**config.mk**
```make
export PLATFORM = ihp-sg13g2
export DESIGN_NAME = cw_winnow_flat
export DESIGN_NICKNAME = d
export VERILOG_FILES = /design/src/rtl/cw_winnow_if.sv /design/src/rtl/cw_winnow.sv /design/src/flat_wrapper.sv
export SDC_FILE = /design/constraint.sdc
export NUM_CORES = 1
export LEC_CHECK = 0
export ABC_AREA = 0
export BUFFER_PORTS_ARGS = -buffer_cell sg13g2_buf_2
export CORE_MARGIN = 35
export CORE_UTILIZATION = 58
export DETAILED_ROUTE_END_ITERATION = 8
export PLACE_DENSITY = 0.84
export SKIP_CTS_REPAIR_TIMING = 1
export SYNTH_ARGS = -nofsm -noshare
export SYNTH_HDL_FRONTEND = slang
export SYNTH_SLANG_ARGS = --single-unit
```
**constraint.sdc**
```tcl
create_clock -name clk_i -period 2.04 [get_ports clk_i]
set_input_delay 0 -clock clk_i [delete_from_list [all_inputs] [get_ports clk_i]]
set_output_delay 0 -clock clk_i [all_outputs]
set_load 0.01 [all_outputs]
```
**src/rtl/cw_winnow_if.sv**
```systemverilog
// Packet-in / result-out handshake bundle for the chaffing-and-winnowing receiver.
interface cw_winnow_if #(
  parameter int CWBITS  = 32,
  parameter int CTRSIZE = 16,
  parameter int TAGSIZE = 16
);
  logic                       in_valid;
  logic                       in_ready;
  logic [CTRSIZE+TAGSIZE:0]   in_pkt;
  logic                       out_valid;
  logic                       out_ready;
  logic [CWBITS-1:0]          msg;
  logic                       err;

  modport master (
    output in_valid, in_pkt, out_ready,
    input  in_ready, out_valid, msg, err
  );

  modport slave (
    input  in_valid, in_pkt, out_ready,
    output in_ready, out_valid, msg, err
  );
endinterface

```
**src/rtl/cw_winnow.sv**
```systemverilog
// Winnower: keeps MAC-authentic packets, drops chaff, reassembles a CWBITS-wide message.
// Optional CW_STATS_EN adds a saturating per-frame chaff counter output.
//   state     | meaning
//   S_IDLE    | waiting for start, no packet intake
//   S_COLLECT | accepting 2*CWBITS packets, one per cycle
//   S_DONE    | result presented until out_ready
module cw_winnow #(
  parameter int CWBITS  = 32,
  parameter int CTRSIZE = 16,
  parameter int TAGSIZE = 16
) (
  input  logic               clk_i,
  input  logic               rstn_i,
  input  logic               start_i,
  input  logic [TAGSIZE-1:0] key_i,
  cw_winnow_if.slave         bus
`ifdef CW_STATS_EN
  ,output logic [15:0]       chaff_cnt_o
`endif
);

  localparam int IDXW = (CWBITS > 1) ? $clog2(CWBITS) : 1;
  localparam int CNTW = $clog2(2*CWBITS+1);
  localparam logic [CNTW-1:0]  LAST   = CNTW'(2*CWBITS-1);
  localparam logic [CTRSIZE:0] CW_LIM = (CTRSIZE+1)'(CWBITS);

  typedef enum logic [1:0] {S_IDLE, S_COLLECT, S_DONE} state_t;

  state_t              state_q;
  logic [TAGSIZE-1:0]  key_q;
  logic [CWBITS-1:0]   msg_q, msg_d;
  logic [CWBITS-1:0]   seen_q, seen_d;
  logic                conflict_q, conflict_d;
  logic [CNTW-1:0]     pkt_cnt_q, pkt_cnt_d;
  logic                err_q;

  logic [CTRSIZE-1:0]  pkt_ctr;
  logic [TAGSIZE-1:0]  pkt_tag;
  logic                pkt_bit;
  logic [TAGSIZE-1:0]  ctr_t;
  logic [TAGSIZE-1:0]  exp_tag;
  logic [IDXW-1:0]     idx;
  logic                accept;
  logic                is_auth;

  assign pkt_ctr = bus.in_pkt[CTRSIZE+TAGSIZE:TAGSIZE+1];
  assign pkt_tag = bus.in_pkt[TAGSIZE:1];
  assign pkt_bit = bus.in_pkt[0];
  assign ctr_t   = TAGSIZE'(pkt_ctr);
  assign exp_tag = key_q ^ ctr_t ^ {TAGSIZE{pkt_bit}};
  assign idx     = pkt_ctr[IDXW-1:0];
  assign accept  = bus.in_valid && (state_q == S_COLLECT);
  // Range check must come before idx is trusted; idx is only the low bits of ctr.
  assign is_auth = (pkt_tag == exp_tag) && ({1'b0, pkt_ctr} < CW_LIM);

  always_comb begin
    msg_d      = msg_q;
    seen_d     = seen_q;
    conflict_d = conflict_q;
    pkt_cnt_d  = pkt_cnt_q;
    if (accept) begin
      pkt_cnt_d = pkt_cnt_q + 1'b1;
      if (is_auth) begin
        if (!seen_q[idx]) begin
          seen_d[idx] = 1'b1;
          msg_d[idx]  = pkt_bit;
        end else if (msg_q[idx] != pkt_bit) begin
          conflict_d = 1'b1;
        end
      end
    end
  end

  always_ff @(posedge clk_i or negedge rstn_i) begin
    if (!rstn_i) begin
      state_q    <= S_IDLE;
      key_q      <= '0;
      msg_q      <= '0;
      seen_q     <= '0;
      conflict_q <= 1'b0;
      pkt_cnt_q  <= '0;
      err_q      <= 1'b0;
    end else begin
      case (state_q)
        S_IDLE: begin
          if (start_i) begin
            key_q      <= key_i;
            msg_q      <= '0;
            seen_q     <= '0;
            conflict_q <= 1'b0;
            pkt_cnt_q  <= '0;
            err_q      <= 1'b0;
            state_q    <= S_COLLECT;
          end
        end
        S_COLLECT: begin
          msg_q      <= msg_d;
          seen_q     <= seen_d;
          conflict_q <= conflict_d;
          pkt_cnt_q  <= pkt_cnt_d;
          if (accept && (pkt_cnt_q == LAST)) begin
            err_q   <= conflict_d | ~&seen_d;
            state_q <= S_DONE;
          end
        end
        S_DONE: begin
          if (bus.out_ready) state_q <= S_IDLE;
        end
        default: state_q <= S_IDLE;
      endcase
    end
  end

  assign bus.in_ready  = (state_q == S_COLLECT);
  assign bus.out_valid = (state_q == S_DONE);
  assign bus.msg       = msg_q;
  assign bus.err       = err_q;

`ifdef CW_STATS_EN
  logic [15:0] chaff_q;

  always_ff @(posedge clk_i or negedge rstn_i) begin
    if (!rstn_i) begin
      chaff_q <= '0;
    end else if ((state_q == S_IDLE) && start_i) begin
      chaff_q <= '0;
    end else if (accept && !is_auth && (chaff_q != 16'hFFFF)) begin
      chaff_q <= chaff_q + 16'd1;
    end
  end

  assign chaff_cnt_o = chaff_q;
`endif

endmodule

```
**src/flat_wrapper.sv**
```systemverilog
// flat-port wrapper written by rule: the top's interface ports become plain ports
module cw_winnow_flat 
#(
  parameter int CWBITS  = 32,
  parameter int CTRSIZE = 16,
  parameter int TAGSIZE = 16
)
  (clk_i, rstn_i, start_i, key_i, bus_in_valid, bus_in_pkt, bus_out_ready, bus_in_ready, bus_out_valid, bus_msg, bus_err);
  cw_winnow_if #(.CWBITS(CWBITS), .CTRSIZE(CTRSIZE), .TAGSIZE(TAGSIZE)) bus_i ();
  input  logic clk_i;
  input  logic rstn_i;
  input  logic start_i;
  input  logic [TAGSIZE-1:0] key_i;
  input wire logic [$bits(bus_i.in_valid)-1:0] bus_in_valid;
  input wire logic [$bits(bus_i.in_pkt)-1:0] bus_in_pkt;
  input wire logic [$bits(bus_i.out_ready)-1:0] bus_out_ready;
  output wire logic [$bits(bus_i.in_ready)-1:0] bus_in_ready;
  output wire logic [$bits(bus_i.out_valid)-1:0] bus_out_valid;
  output wire logic [$bits(bus_i.msg)-1:0] bus_msg;
  output wire logic [$bits(bus_i.err)-1:0] bus_err;
  assign bus_i.in_valid = bus_in_valid;
  assign bus_i.in_pkt = bus_in_pkt;
  assign bus_i.out_ready = bus_out_ready;
  assign bus_in_ready = bus_i.in_ready;
  assign bus_out_valid = bus_i.out_valid;
  assign bus_msg = bus_i.msg;
  assign bus_err = bus_i.err;
  cw_winnow #(.CWBITS(CWBITS), .CTRSIZE(CTRSIZE), .TAGSIZE(TAGSIZE)) u_core (.clk_i(clk_i), .rstn_i(rstn_i), .start_i(start_i), .key_i(key_i), .bus(bus_i));
endmodule
```
==> impl_metrics.xml, run 1 <==
<?xml version="1.0" encoding="UTF-8"?>
<metrics>
  <group name="routing">
    <metric name="detailroute.via_count" unit="">5716</metric>
    <metric name="route.detailed.vias_per_inst" unit="">7.02</metric>
    <metric name="antenna_violating_nets_post_route" unit="">0</metric>
    <metric name="wl" unit="um">26500</metric>
    <metric name="detail_route.iter0.violations" unit="">498</metric>
    <metric name="wl_per_cell" unit="um">32.5</metric>
    <metric name="drc_errors" unit="">0</metric>
    <metric name="drtPass1Iterations" unit="">5</metric>
  </group>
  <group name="clocking">
    <metric name="clkSlewWorstSetupHoldPaths" unit="ns">0.04</metric>
    <metric name="worst_skew_pair_later_pin_latency" unit="ns">0.34</metric>
    <metric name="numCtsBuffers" unit="">17</metric>
    <metric name="cts_tree" unit="">built</metric>
    <metric name="cts_num_sinks" unit="">91</metric>
    <metric name="cts-root-to-sink-buffers" unit="">2</metric>
    <metric name="htree_num_levels" unit="">4</metric>
    <metric name="cts_root_buf" unit="">sg13g2_buf_4</metric>
  </group>
  <group name="power">
    <metric name="share_comb_of_total_power" unit="%">16.1</metric>
    <metric name="power.clock.fraction" unit="%">23.2</metric>
    <metric name="power_per_cell_area" unit="mW/mm2">383</metric>
    <metric name="fin_total_pwr" unit="W">0.00462</metric>
    <metric name="cell_leakage_power" unit="nW">393</metric>
    <metric name="p_seq_share" unit="%">60.7</metric>
    <metric name="p_switching" unit="W">0.000961</metric>
    <metric name="internal-power" unit="W">0.00366</metric>
    <metric name="ir_drop" unit="V">0.00316</metric>
    <metric name="switching_share" unit="%">20.8</metric>
  </group>
  <group name="finish">
    <metric name="antennaDiodeCount" unit="">0</metric>
    <metric name="drive_above_1_share" unit="%">16.8</metric>
    <metric name="areaGrowthSynthToFinish" unit="%">18.7</metric>
    <metric name="nets" unit="">865</metric>
    <metric name="final-instance-count-excl-fill" unit="">814</metric>
    <metric name="final.fill_count" unit="">763</metric>
    <metric name="layout.core_utilization" unit="%">71.1</metric>
  </group>
  <group name="critical_path">
    <metric name="maximum_fanout_encountered_on_the_critical_timing_path" unit="">7</metric>
    <metric name="criticalPathCategory" unit="">flip-flop to flip-flop</metric>
    <metric name="rr_startpoint" unit="">u_core.key_q[9]</metric>
    <metric name="crit_required" unit="ns">2.25</metric>
    <metric name="setup.worst_path.end_class" unit="">flip-flop</metric>
    <metric name="crit_start" unit="">u_core.key_q[9]</metric>
    <metric name="worstSetupStartpointType" unit="">flip-flop</metric>
    <metric name="critPathArrivalTime" unit="ns">2.32</metric>
  </group>
  <group name="outcome">
    <metric name="failed_checks" unit="">max-fanout violations, negative setup slack</metric>
    <metric name="outcome" unit="">complete, but fails checks</metric>
  </group>
  <group name="die">
    <metric name="floorplan_die_width" unit="um">202</metric>
    <metric name="coreArea" unit="mm2">0.0170</metric>
    <metric name="floorplan.die.height" unit="um">202</metric>
    <metric name="tap_cells" unit="">0</metric>
    <metric name="floorplan_die_area" unit="mm2">0.0409</metric>
    <metric name="start_util" unit="%">59.9</metric>
    <metric name="placementRows" unit="">34</metric>
    <metric name="boundaryPins" unit="">89</metric>
  </group>
  <group name="timing">
    <metric name="fin_crit_sh" unit="%">103</metric>
    <metric name="final.setup_skew" unit="ns">0.00440</metric>
    <metric name="setup_viol_count_final" unit="">1</metric>
    <metric name="timing.max_slew.rel_slack" unit="%">88.1</metric>
    <metric name="grt_setup_unrepaired" unit="">true</metric>
    <metric name="fmax" unit="MHz">474</metric>
    <metric name="period_needed" unit="ns">2.11</metric>
    <metric name="timing_worst_slew_pin_value" unit="ns">0.298</metric>
    <metric name="worst_setup_slack_after_layout" unit="ns">-0.0694</metric>
    <metric name="report.final.slew_viol_count" unit="">0</metric>
    <metric name="hold_viol_final" unit="">0</metric>
    <metric name="fanout_violations" unit="">1</metric>
  </group>
  <group name="logic_synthesis">
    <metric name="mappedNetlistNets" unit="">698</metric>
    <metric name="synth_cell_type_count" unit="">34</metric>
    <metric name="synth_area_per_cell" unit="um2">15.8</metric>
    <metric name="ys_warn_count" unit="">1</metric>
    <metric name="mappedNetlistArea" unit="mm2">0.0102</metric>
    <metric name="seq_cells_post_synth" unit="">91</metric>
    <metric name="synth-main-ff-cell" unit="">sg13g2_dfrbpq_1</metric>
    <metric name="synth.yosys.seq_area_share" unit="%">43.9</metric>
    <metric name="synthesized_netlist_cell_count" unit="">644</metric>
  </group>
  <group name="placement">
    <metric name="place.gp.congestion" unit="">0.549</metric>
    <metric name="detailedPlace.worstSlack" unit="ns">-0.0663</metric>
    <metric name="post-place-cells" unit="">763</metric>
    <metric name="portBuffers" unit="">88</metric>
    <metric name="dp_hpwl" unit="um">20700</metric>
  </group>
  <group name="worst_hold_path">
    <metric name="hold_class" unit="">input port to flip-flop</metric>
    <metric name="min-delay-start" unit="">bus_in_pkt[19]</metric>
  </group>
  <group name="job">
    <metric name="maxCapViolations" unit="">0</metric>
  </group>
  <group name="global_route">
    <metric name="grt_first_pass_wirelength" unit="um">38900</metric>
    <metric name="grt_antenna_before_repair" unit="">0</metric>
    <metric name="global_route.overflow_total" unit="">0</metric>
    <metric name="grt_start_max_net_pins" unit="">17</metric>
    <metric name="groute.usage.overall" unit="%">8.16</metric>
    <metric name="first_global_vias" unit="">5326</metric>
  </group>
</metrics>
==> metrics by stage <==
step	setup TNS (ns)	area, um2	hold slack, ns
after floorplan	0	10200	0.0956
after global placement	0	11100	0.181
after detailed placement	-0.0663	11100	0.183
after CTS	-0.0667	11500	-0.179
after global routing	-0.420	12100	0.142
final	-0.0694	12100	0.140
==> Yosys cell counts, drive strengths merged (5+ instances only) <==
cell type / n / area share, %
inv: 21 / 1.1
mux4: 6 / 2.3
a21oi: 39 / 3.5
buf: 52 / 5.7
nor3: 7 / 0.77
a22oi: 19 / 2.0
nor2b: 12 / 1.1
and2: 18 / 1.6
o21ai: 102 / 9.1
mux2: 37 / 6.6
dfrbpq: 91 / 44
or3: 5 / 0.63
nand4: 13 / 1.4
xor2: 7 / 1.0
nor2: 61 / 4.4
nand2b: 11 / 0.98
a221oi: 9 / 1.3
xnor2: 23 / 3.3
nand3: 19 / 1.7
nand2: 72 / 5.1
a21o: 6 / 0.75
==> routing by layer <==
metal	vias up	routed length, um	global-route usage (%)
Metal1	2663	-	-
Metal2	2630	13700	21.8
Metal3	401	10400	11.5
Metal4	22	2300	0.429
Metal5	-	112	0
==> path summary, 6_finish.rpt <==
check / end / slack, ns / depth (start not counted)
setup / recovery: u_core.bus.err / -0.07 / 12
min in group asynchronous: u_core.bus.msg[16] / 0.27 / 2
hold / removal: u_core.bus.msg[2] / 0.14 / 5
max in group asynchronous: u_core.key_q[2] / 1.07 / 5
setup reg to reg: u_core.bus.err / -0.07 / 12
hold reg to reg: u_core.pkt_cnt_q[6] / 0.30 / 2
==> worst max-delay path, cell delays in order (launching register included) <==
cell and delay, ns:
sg13g2_dfrbpq_2 0.19, sg13g2_xnor2_1 0.11, sg13g2_xnor2_1 0.14, sg13g2_nand4_1 0.20, sg13g2_a221oi_1 0.25, sg13g2_and4_2 0.29
sg13g2_buf_8 0.11, sg13g2_buf_16 0.07, sg13g2_nand3_1 0.07, sg13g2_nor2b_1 0.09, sg13g2_or4_1 0.21, sg13g2_nor4_2 0.17
sg13g2_a221oi_1 0.09
==> cells by family (layout without fill, tap and decap cells) <==
| logic type | Yosys count | in the layout | synth area share [%] |
|---|---|---|---|
| mux | 43 | 43 | 8.86 |
| xor+xnor | 30 | 30 | 4.29 |
| buf+inv | 73 | 243 | 6.80 |
| simple gates | 232 | 232 | 19.5 |
| flops | 91 | 91 | 43.9 |
| compound gates | 175 | 175 | 16.7 |
==> flip-flops by register name, indices dropped and copies added, names as in the netlist <==
register           cells
u_core.bus.msg        32
u_core.seen_q         32
u_core.key_q          16
u_core.pkt_cnt_q       7
u_core.state_q         2
u_core.bus.err         1
u_core.conflict_q      1
==> power by group through the flow <==
stage	clock network [W]	registers (W)	logic [W]
2_1_floorplan	0	0.00279	0.000480
3_3_place_gp	0	0.00281	0.000666
3_5_place_dp	0	0.00283	0.000689
4_1_cts	0.00107	0.00280	0.000696
5_1_grt	0.00114	0.00282	0.000806
6_report	0.00107	0.00281	0.000743
==> layout make-up <==
cell class / instances / area, um2 / area share [%]
clock buffers: 17 / 392 / 3.25
clock inverters: 5 / 27.2 / 0.226
inverters: 21 / 116 / 0.963
multi-input cells: 480 / 5020 / 41.6
flip-flops and latches: 91 / 4460 / 37.0
repair buffers: 200 / 2040 / 16.9
==> layout by cell type, fill, tap and decap left out, types with 2 or more instances in the layout <==
| master | count |
|---|---|
| sg13g2_or2_1 | 3 |
| sg13g2_dfrbpq_1 | 89 |
| sg13g2_buf_1 | 71 |
| sg13g2_a221oi_1 | 9 |
| sg13g2_xnor2_1 | 23 |
| sg13g2_mux4_1 | 6 |
| sg13g2_o21ai_1 | 102 |
| sg13g2_buf_8 | 25 |
| sg13g2_and2_1 | 17 |
| sg13g2_a22oi_1 | 19 |
| sg13g2_xor2_1 | 7 |
| sg13g2_nor3_1 | 5 |
| sg13g2_nand3_1 | 19 |
| sg13g2_or4_1 | 3 |
| sg13g2_dfrbpq_2 | 2 |
| sg13g2_nor3_2 | 2 |
| sg13g2_a21o_1 | 6 |
| sg13g2_nor4_2 | 2 |
| sg13g2_buf_2 | 97 |
| sg13g2_nor2b_1 | 12 |
| sg13g2_nand2b_1 | 11 |
| sg13g2_inv_1 | 25 |
| sg13g2_dlygate4sd3_1 | 20 |
| sg13g2_nand2_1 | 71 |
| sg13g2_or3_1 | 4 |
| sg13g2_nand4_1 | 13 |
| sg13g2_buf_4 | 2 |
| sg13g2_mux2_1 | 37 |
| sg13g2_nor2_1 | 61 |
| sg13g2_buf_16 | 2 |
| sg13g2_a21oi_1 | 39 |
| sg13g2_nor4_1 | 2 |
(Power assumes the default switching activity.)
==> run 2, diff against run 1 <==
Settings changed: RECOVER_POWER set to 25.
==> run 2 against run 1 <==
  * The run still ends with max-fanout violations, negative setup slack unresolved
  * Sequential power about the same
  * Die area unchanged
  * Sequential cell count unchanged
  * Sequential share of layout area increased by 0.11 points
  * Register-to-register slack about the same
  * Largest cell class unchanged
==> impl_metrics.xml, run 2 (same netlist as run 1, synthesis figures left out) <==
<?xml version="1.0" encoding="UTF-8"?>
<metrics>
  <group name="clocking">
    <metric name="cts_num_sinks" unit="">91</metric>
    <metric name="cts-root-to-sink-buffers" unit="">2</metric>
    <metric name="htree_num_levels" unit="">4</metric>
    <metric name="worst_skew_pair_later_pin_latency" unit="ns">0.34</metric>
    <metric name="clkSlewWorstSetupHoldPaths" unit="ns">0.04</metric>
    <metric name="cts_tree" unit="">built</metric>
    <metric name="cts_root_buf" unit="">sg13g2_buf_4</metric>
    <metric name="numCtsBuffers" unit="">17</metric>
  </group>
  <group name="finish">
    <metric name="layout.core_utilization" unit="%">70.9</metric>
    <metric name="antennaDiodeCount" unit="">0</metric>
    <metric name="layout.cells.most_common_list" unit="">102 x sg13g2_o21ai_1, 90 x sg13g2_buf_1, 89 x sg13g2_dfrbpq_1</metric>
    <metric name="nets" unit="">865</metric>
    <metric name="stdcell_area" unit="mm2">0.0120</metric>
    <metric name="drive_above_1_share" unit="%">14.5</metric>
    <metric name="final_common_cell" unit="">sg13g2_o21ai_1</metric>
    <metric name="areaGrowthSynthToFinish" unit="%">18.3</metric>
    <metric name="final-instance-count-excl-fill" unit="">814</metric>
  </group>
  <group name="die">
    <metric name="floorplan.die.height" unit="um">202</metric>
    <metric name="boundaryPins" unit="">89</metric>
    <metric name="placementRows" unit="">34</metric>
    <metric name="floorplan_die_area" unit="mm2">0.0409</metric>
    <metric name="floorplan_die_width" unit="um">202</metric>
    <metric name="tap_cells" unit="">0</metric>
    <metric name="coreArea" unit="mm2">0.0170</metric>
    <metric name="start_util" unit="%">59.9</metric>
  </group>
  <group name="global_route">
    <metric name="grt_first_pass_wirelength" unit="um">38900</metric>
    <metric name="grt_antenna_before_repair" unit="">0</metric>
    <metric name="grt_start_max_net_pins" unit="">17</metric>
    <metric name="global_route.overflow_total" unit="">0</metric>
    <metric name="groute.usage.overall" unit="%">8.16</metric>
    <metric name="first_global_vias" unit="">5326</metric>
  </group>
  <group name="timing">
    <metric name="fin_crit_sh" unit="%">104</metric>
    <metric name="timing.max_slew.rel_slack" unit="%">87.6</metric>
    <metric name="grt_setup_unrepaired" unit="">true</metric>
    <metric name="fmax" unit="MHz">473</metric>
    <metric name="report.final.slew_viol_count" unit="">0</metric>
    <metric name="worst_setup_slack_after_layout" unit="ns">-0.0733</metric>
    <metric name="final.setup_skew" unit="ns">0.00506</metric>
    <metric name="setup_viol_count_final" unit="">1</metric>
    <metric name="period_needed" unit="ns">2.11</metric>
    <metric name="hold_viol_final" unit="">0</metric>
    <metric name="timing_worst_slew_pin_value" unit="ns">0.311</metric>
    <metric name="fanout_violations" unit="">1</metric>
    <metric name="tns" unit="ns">-0.0733</metric>
  </group>
  <group name="critical_path">
    <metric name="rr_startpoint" unit="">u_core.key_q[9]</metric>
    <metric name="maximum_fanout_encountered_on_the_critical_timing_path" unit="">7</metric>
    <metric name="setup.worst_path.end_class" unit="">flip-flop</metric>
    <metric name="crit_path_cell_trace" unit="">xnor2_1 &gt; xnor2_1 &gt; nand4_1 &gt; a221oi_1 &gt; and4_2 &gt; buf_8 &gt; buf_16 &gt; nand3_1 &gt; nor2b_1 &gt; or4_1 &gt; nor4_2 &gt; a221oi_1</metric>
    <metric name="criticalPathCategory" unit="">flip-flop to flip-flop</metric>
    <metric name="worst-r2r-cell-count" unit="">12</metric>
    <metric name="max_stage_delay" unit="ns">0.29</metric>
    <metric name="critPathSlowestCell" unit="">sg13g2_and4_2</metric>
    <metric name="worstSetupStartpointType" unit="">flip-flop</metric>
    <metric name="reg2reg_end" unit="">u_core.bus.err</metric>
    <metric name="critPathArrivalTime" unit="ns">2.33</metric>
    <metric name="path_buf_inv" unit="">2</metric>
    <metric name="crit_required" unit="ns">2.25</metric>
    <metric name="cpLargestDelayFamily" unit="">simple AND/OR/NAND/NOR gates</metric>
    <metric name="timing.reg2reg.setup_slack" unit="ns">-0.07</metric>
  </group>
  <group name="placement">
    <metric name="place.gp.congestion" unit="">0.549</metric>
    <metric name="dp_area" unit="mm2">0.0111</metric>
    <metric name="post-place-cells" unit="">763</metric>
    <metric name="dp_hpwl" unit="um">20700</metric>
    <metric name="portBuffers" unit="">88</metric>
  </group>
  <group name="outcome">
    <metric name="failed_checks" unit="">max-fanout violations, negative setup slack</metric>
    <metric name="outcome" unit="">complete, but fails checks</metric>
  </group>
  <group name="routing">
    <metric name="wl" unit="um">26500</metric>
    <metric name="detail_route.iter0.violations" unit="">523</metric>
    <metric name="wl_per_cell" unit="um">32.6</metric>
    <metric name="drc_errors" unit="">0</metric>
    <metric name="route.detailed.vias_per_inst" unit="">7.04</metric>
    <metric name="antenna_violating_nets_post_route" unit="">0</metric>
    <metric name="detailroute.via_count" unit="">5733</metric>
    <metric name="drtPass1Iterations" unit="">5</metric>
  </group>
  <group name="worst_hold_path">
    <metric name="whs_path_depth" unit="">5</metric>
    <metric name="min-delay-start" unit="">bus_in_pkt[19]</metric>
    <metric name="min_delay_worst_endpoint" unit="">u_core.bus.msg[2]</metric>
    <metric name="hold_class" unit="">input port to flip-flop</metric>
  </group>
  <group name="power">
    <metric name="power_per_cell_area" unit="mW/mm2">384</metric>
    <metric name="cell_leakage_power" unit="nW">391</metric>
    <metric name="ir_drop" unit="V">0.00316</metric>
    <metric name="fin_total_pwr" unit="W">0.00462</metric>
  </group>
  <group name="job">
    <metric name="maxCapViolations" unit="">0</metric>
  </group>
</metrics>
## run 2: cell types whose count changed in the layout (fill, tap and decap cells not counted)
cell	change
sg13g2_buf_1	+19
sg13g2_buf_2	-19
## run 2: routing by layer
| metal | vias up | global-route usage (%) | wire, um |
|---|---|---|---|
| Metal3 | 401 | 11.5 | 10400 |
| Metal1 | 2664 | - | - |
| Metal5 | - | 0 | 107 |
| Metal4 | 20 | 0.429 | 2310 |
| Metal2 | 2648 | 21.8 | 13700 |
## run 2: cell type report
type                            count  area [um2]
Timing Repair Buffer              200        2000
Inverter                           21         116
Clock inverter                      5        27.2
Sequential cell                    91        4460
Fill cell                         776        4940
Multi-Input combinational cell    480        5020
Clock buffer                       17         392
## run 2: worst max path at each step
stage	from	end	slack [ns]	depth (start not counted)
6_report	u_core.key_q[9]	u_core.bus.err	-0.07	12
5_1_grt	u_core.key_q[9]	u_core.bus.err	-0.17	12
4_1_cts	u_core.key_q[9]	u_core.bus.err	-0.07	11
3_5_place_dp	u_core.key_q[9]	u_core.bus.err	-0.07	11
3_3_place_gp	u_core.key_q[5]	u_core.bus.err	0.06	11
2_1_floorplan	u_core.key_q[5]	u_core.bus.err	0.25	12
## run 2: worst min-delay path, stage by stage
cell,delay (ns)
sg13g2_buf_2,0.10
sg13g2_nor3_2,0.11
sg13g2_a21oi_1,0.10
sg13g2_o21ai_1,0.06
sg13g2_o21ai_1,0.04
## run 2: power breakdown
group	switching, W	internal, W
clock network	0.000471	0.000600
logic	0.000372	0.000367
registers	0.000118	0.00269
total	0.000961	0.00365
## run 2: metrics by stage
| stage | worst slack, ns | hold WS [ns] |
|---|---|---|
| floorplan | 0.247 | 0.0956 |
| detailed placement | -0.0663 | 0.183 |
| finish | -0.0733 | 0.139 |
| CTS | -0.0667 | -0.179 |
| global route | -0.168 | 0.142 |
| global placement | 0.0637 | 0.181 |
==> run 3, diff against run 2 <==
Settings changed: PLACE_DENSITY 0.84 to 0.87.
==> run 3 against run 2 <==
  * The flow finishes with violations (max-fanout violations)
  * Setup slack better by 0.093 ns
  * Final cell count decreased by 0.61%
  * Global-route usage fell by 0.095 points
  * Register-to-register slack better by 0.09 ns
  * Sequential share of layout area is 0.31 points higher
  * Cell area fell by 0.83%
  * Critical path depth decreased by 1
  * Die area unchanged
==> impl_metrics.xml, run 3 (same netlist as run 1, synthesis figures left out) <==
<?xml version="1.0" encoding="UTF-8"?>
<metrics>
  <group name="die">
    <metric name="boundaryPins" unit="">89</metric>
    <metric name="floorplan.die.height" unit="um">202</metric>
    <metric name="start_util" unit="%">59.9</metric>
    <metric name="floorplan_die_area" unit="mm2">0.0409</metric>
    <metric name="floorplan_die_width" unit="um">202</metric>
    <metric name="coreArea" unit="mm2">0.0170</metric>
    <metric name="placementRows" unit="">34</metric>
    <metric name="tap_cells" unit="">0</metric>
  </group>
  <group name="power">
    <metric name="power_per_cell_area" unit="mW/mm2">386</metric>
    <metric name="fin_total_pwr" unit="W">0.00460</metric>
    <metric name="ir_drop" unit="V">0.00435</metric>
    <metric name="cell_leakage_power" unit="nW">401</metric>
  </group>
  <group name="timing">
    <metric name="fin_crit_sh" unit="%">99.0</metric>
    <metric name="final.hold.worst_slack" unit="ns">0.0741</metric>
    <metric name="timing_worst_slew_pin_value" unit="ns">0.389</metric>
    <metric name="report.final.slew_viol_count" unit="">0</metric>
    <metric name="fanout_violations" unit="">1</metric>
    <metric name="hold_viol_final" unit="">0</metric>
    <metric name="setup_viol_count_final" unit="">0</metric>
    <metric name="grt_setup_unrepaired" unit="">true</metric>
    <metric name="final.setup_skew" unit="ns">0.0112</metric>
    <metric name="timing.max_slew.rel_slack" unit="%">84.5</metric>
    <metric name="fmax" unit="MHz">495</metric>
    <metric name="period_needed" unit="ns">2.02</metric>
    <metric name="worst_setup_slack_after_layout" unit="ns">0.0197</metric>
  </group>
  <group name="routing">
    <metric name="drtPass1Iterations" unit="">5</metric>
    <metric name="route.detailed.vias_per_inst" unit="">7.12</metric>
    <metric name="detail_route.iter0.violations" unit="">488</metric>
    <metric name="detailroute.via_count" unit="">5762</metric>
    <metric name="antenna_violating_nets_post_route" unit="">0</metric>
    <metric name="wl" unit="um">26300</metric>
    <metric name="wl_per_cell" unit="um">32.5</metric>
    <metric name="drc_errors" unit="">0</metric>
  </group>
  <group name="clocking">
    <metric name="cts_num_sinks" unit="">91</metric>
    <metric name="cts_tree" unit="">built</metric>
    <metric name="cts_root_buf" unit="">sg13g2_buf_4</metric>
    <metric name="worst_skew_pair_later_pin_latency" unit="ns">0.35</metric>
    <metric name="numCtsBuffers" unit="">17</metric>
    <metric name="clkSlewWorstSetupHoldPaths" unit="ns">0.04</metric>
    <metric name="cts-root-to-sink-buffers" unit="">2</metric>
    <metric name="htree_num_levels" unit="">4</metric>
  </group>
  <group name="outcome">
    <metric name="outcome" unit="">complete, but fails checks</metric>
    <metric name="failed_checks" unit="">max-fanout violations</metric>
  </group>
  <group name="finish">
    <metric name="final_common_cell" unit="">sg13g2_o21ai_1</metric>
    <metric name="drive_above_1_share" unit="%">14.5</metric>
    <metric name="layout.core_utilization" unit="%">70.3</metric>
    <metric name="layout.cells.most_common_list" unit="">102 x sg13g2_o21ai_1, 89 x sg13g2_dfrbpq_1, 87 x sg13g2_buf_1</metric>
    <metric name="antennaDiodeCount" unit="">0</metric>
    <metric name="nets" unit="">860</metric>
    <metric name="final.fill_count" unit="">749</metric>
    <metric name="areaGrowthSynthToFinish" unit="%">17.3</metric>
  </group>
  <group name="job">
    <metric name="maxCapViolations" unit="">0</metric>
  </group>
  <group name="worst_hold_path">
    <metric name="hold_class" unit="">input port to flip-flop</metric>
    <metric name="min_delay_worst_endpoint" unit="">u_core.conflict_q</metric>
    <metric name="whs_path_depth" unit="">5</metric>
    <metric name="min-delay-start" unit="">bus_in_pkt[0]</metric>
  </group>
  <group name="critical_path">
    <metric name="reg2reg_end" unit="">u_core.bus.msg[15]</metric>
    <metric name="max_stage_delay" unit="ns">0.30</metric>
    <metric name="critPathArrivalTime" unit="ns">2.20</metric>
    <metric name="setup.worst_path.end_class" unit="">flip-flop</metric>
    <metric name="crit_required" unit="ns">2.22</metric>
    <metric name="rr_startpoint" unit="">u_core.key_q[9]</metric>
    <metric name="criticalPathCategory" unit="">flip-flop to flip-flop</metric>
    <metric name="worstSetupStartpointType" unit="">flip-flop</metric>
    <metric name="critPathSlowestCell" unit="">sg13g2_or3_2</metric>
    <metric name="maximum_fanout_encountered_on_the_critical_timing_path" unit="">7</metric>
    <metric name="worst-r2r-cell-count" unit="">11</metric>
    <metric name="crit_path_cell_trace" unit="">xnor2_1 &gt; xnor2_1 &gt; or4_1 &gt; a221oi_1 &gt; and2_2 &gt; nand2_2 &gt; o21ai_1 &gt; nand2b_1 &gt; or3_2 &gt; buf_1 &gt; o21ai_1</metric>
    <metric name="timing.reg2reg.setup_slack" unit="ns">0.02</metric>
  </group>
  <group name="global_route">
    <metric name="global_route.overflow_total" unit="">0</metric>
    <metric name="grt_start_max_net_pins" unit="">17</metric>
    <metric name="grt_first_pass_wirelength" unit="um">38200</metric>
    <metric name="groute.usage.overall" unit="%">8.07</metric>
    <metric name="grt_antenna_before_repair" unit="">0</metric>
    <metric name="first_global_vias" unit="">5249</metric>
  </group>
  <group name="placement">
    <metric name="portBuffers" unit="">88</metric>
    <metric name="detailedPlace.worstSlack" unit="ns">-0.0393</metric>
    <metric name="dp_hpwl" unit="um">20600</metric>
    <metric name="place.gp.congestion" unit="">0.529</metric>
  </group>
</metrics>
[run 3: changes by cell type in the layout (fill, tap and decap cells not counted), sizes merged]
cell  change
buf       -5
[run 3: metal layers]
metal | share of wire, % | track usage, % | wire [um] | vias to the layer above
Metal5 | 0.27 | 0 | 70 | -
Metal4 | 10 | 0.241 | 2630 | 6
Metal3 | 38 | 11.2 | 10000 | 438
Metal2 | 52 | 22.0 | 13500 | 2660
Metal1 | - | - | - | 2658
[run 3: layout make-up]
cell class,count,area [um2],share of cell area (%)
Timing Repair Buffer,195,1900,15.9
Multi-Input combinational cell,480,5030,42.2
Inverter,21,116,0.974
Clock buffer,17,392,3.29
Clock inverter,5,27.2,0.228
Sequential cell,91,4460,37.4
[run 3: report_power, final]
part           total, W  switching, W  internal, W
clock           0.00106      0.000465     0.000600
sequential      0.00281      0.000118      0.00269
combinational  0.000726      0.000364     0.000362
[run 3: worst max-delay path: cells and delay by family, from the launching register on]
kind            cells  cell delay (ns)
flops               1             0.19
simple gates        5             0.80
xor+xnor            2             0.28
buf+inv             1             0.12
compound gates      3             0.47
[run 3: through the flow]
stage	instances	TNS, ns	cell area (um2)
4_1_cts	785	-0.0763	11500
6_report	809	0	11900
2_1_floorplan	644	0	10200
5_1_grt	809	-0.259	11900
3_5_place_dp	763	-0.0393	11000
3_3_place_gp	763	0	11000
[run 3: worst max-delay path by stage]
stage	from	to	slack, ns	cells after the start
5_1_grt	u_core.key_q[9]	u_core.bus.msg[15]	-0.09	11
2_1_floorplan	u_core.key_q[5]	u_core.bus.err	0.25	12
3_5_place_dp	u_core.key_q[5]	u_core.bus.err	-0.04	11
4_1_cts	u_core.key_q[5]	u_core.bus.err	-0.07	11
3_3_place_gp	u_core.key_q[5]	u_core.bus.err	0.08	11
6_report	u_core.key_q[9]	u_core.bus.msg[15]	0.02	11
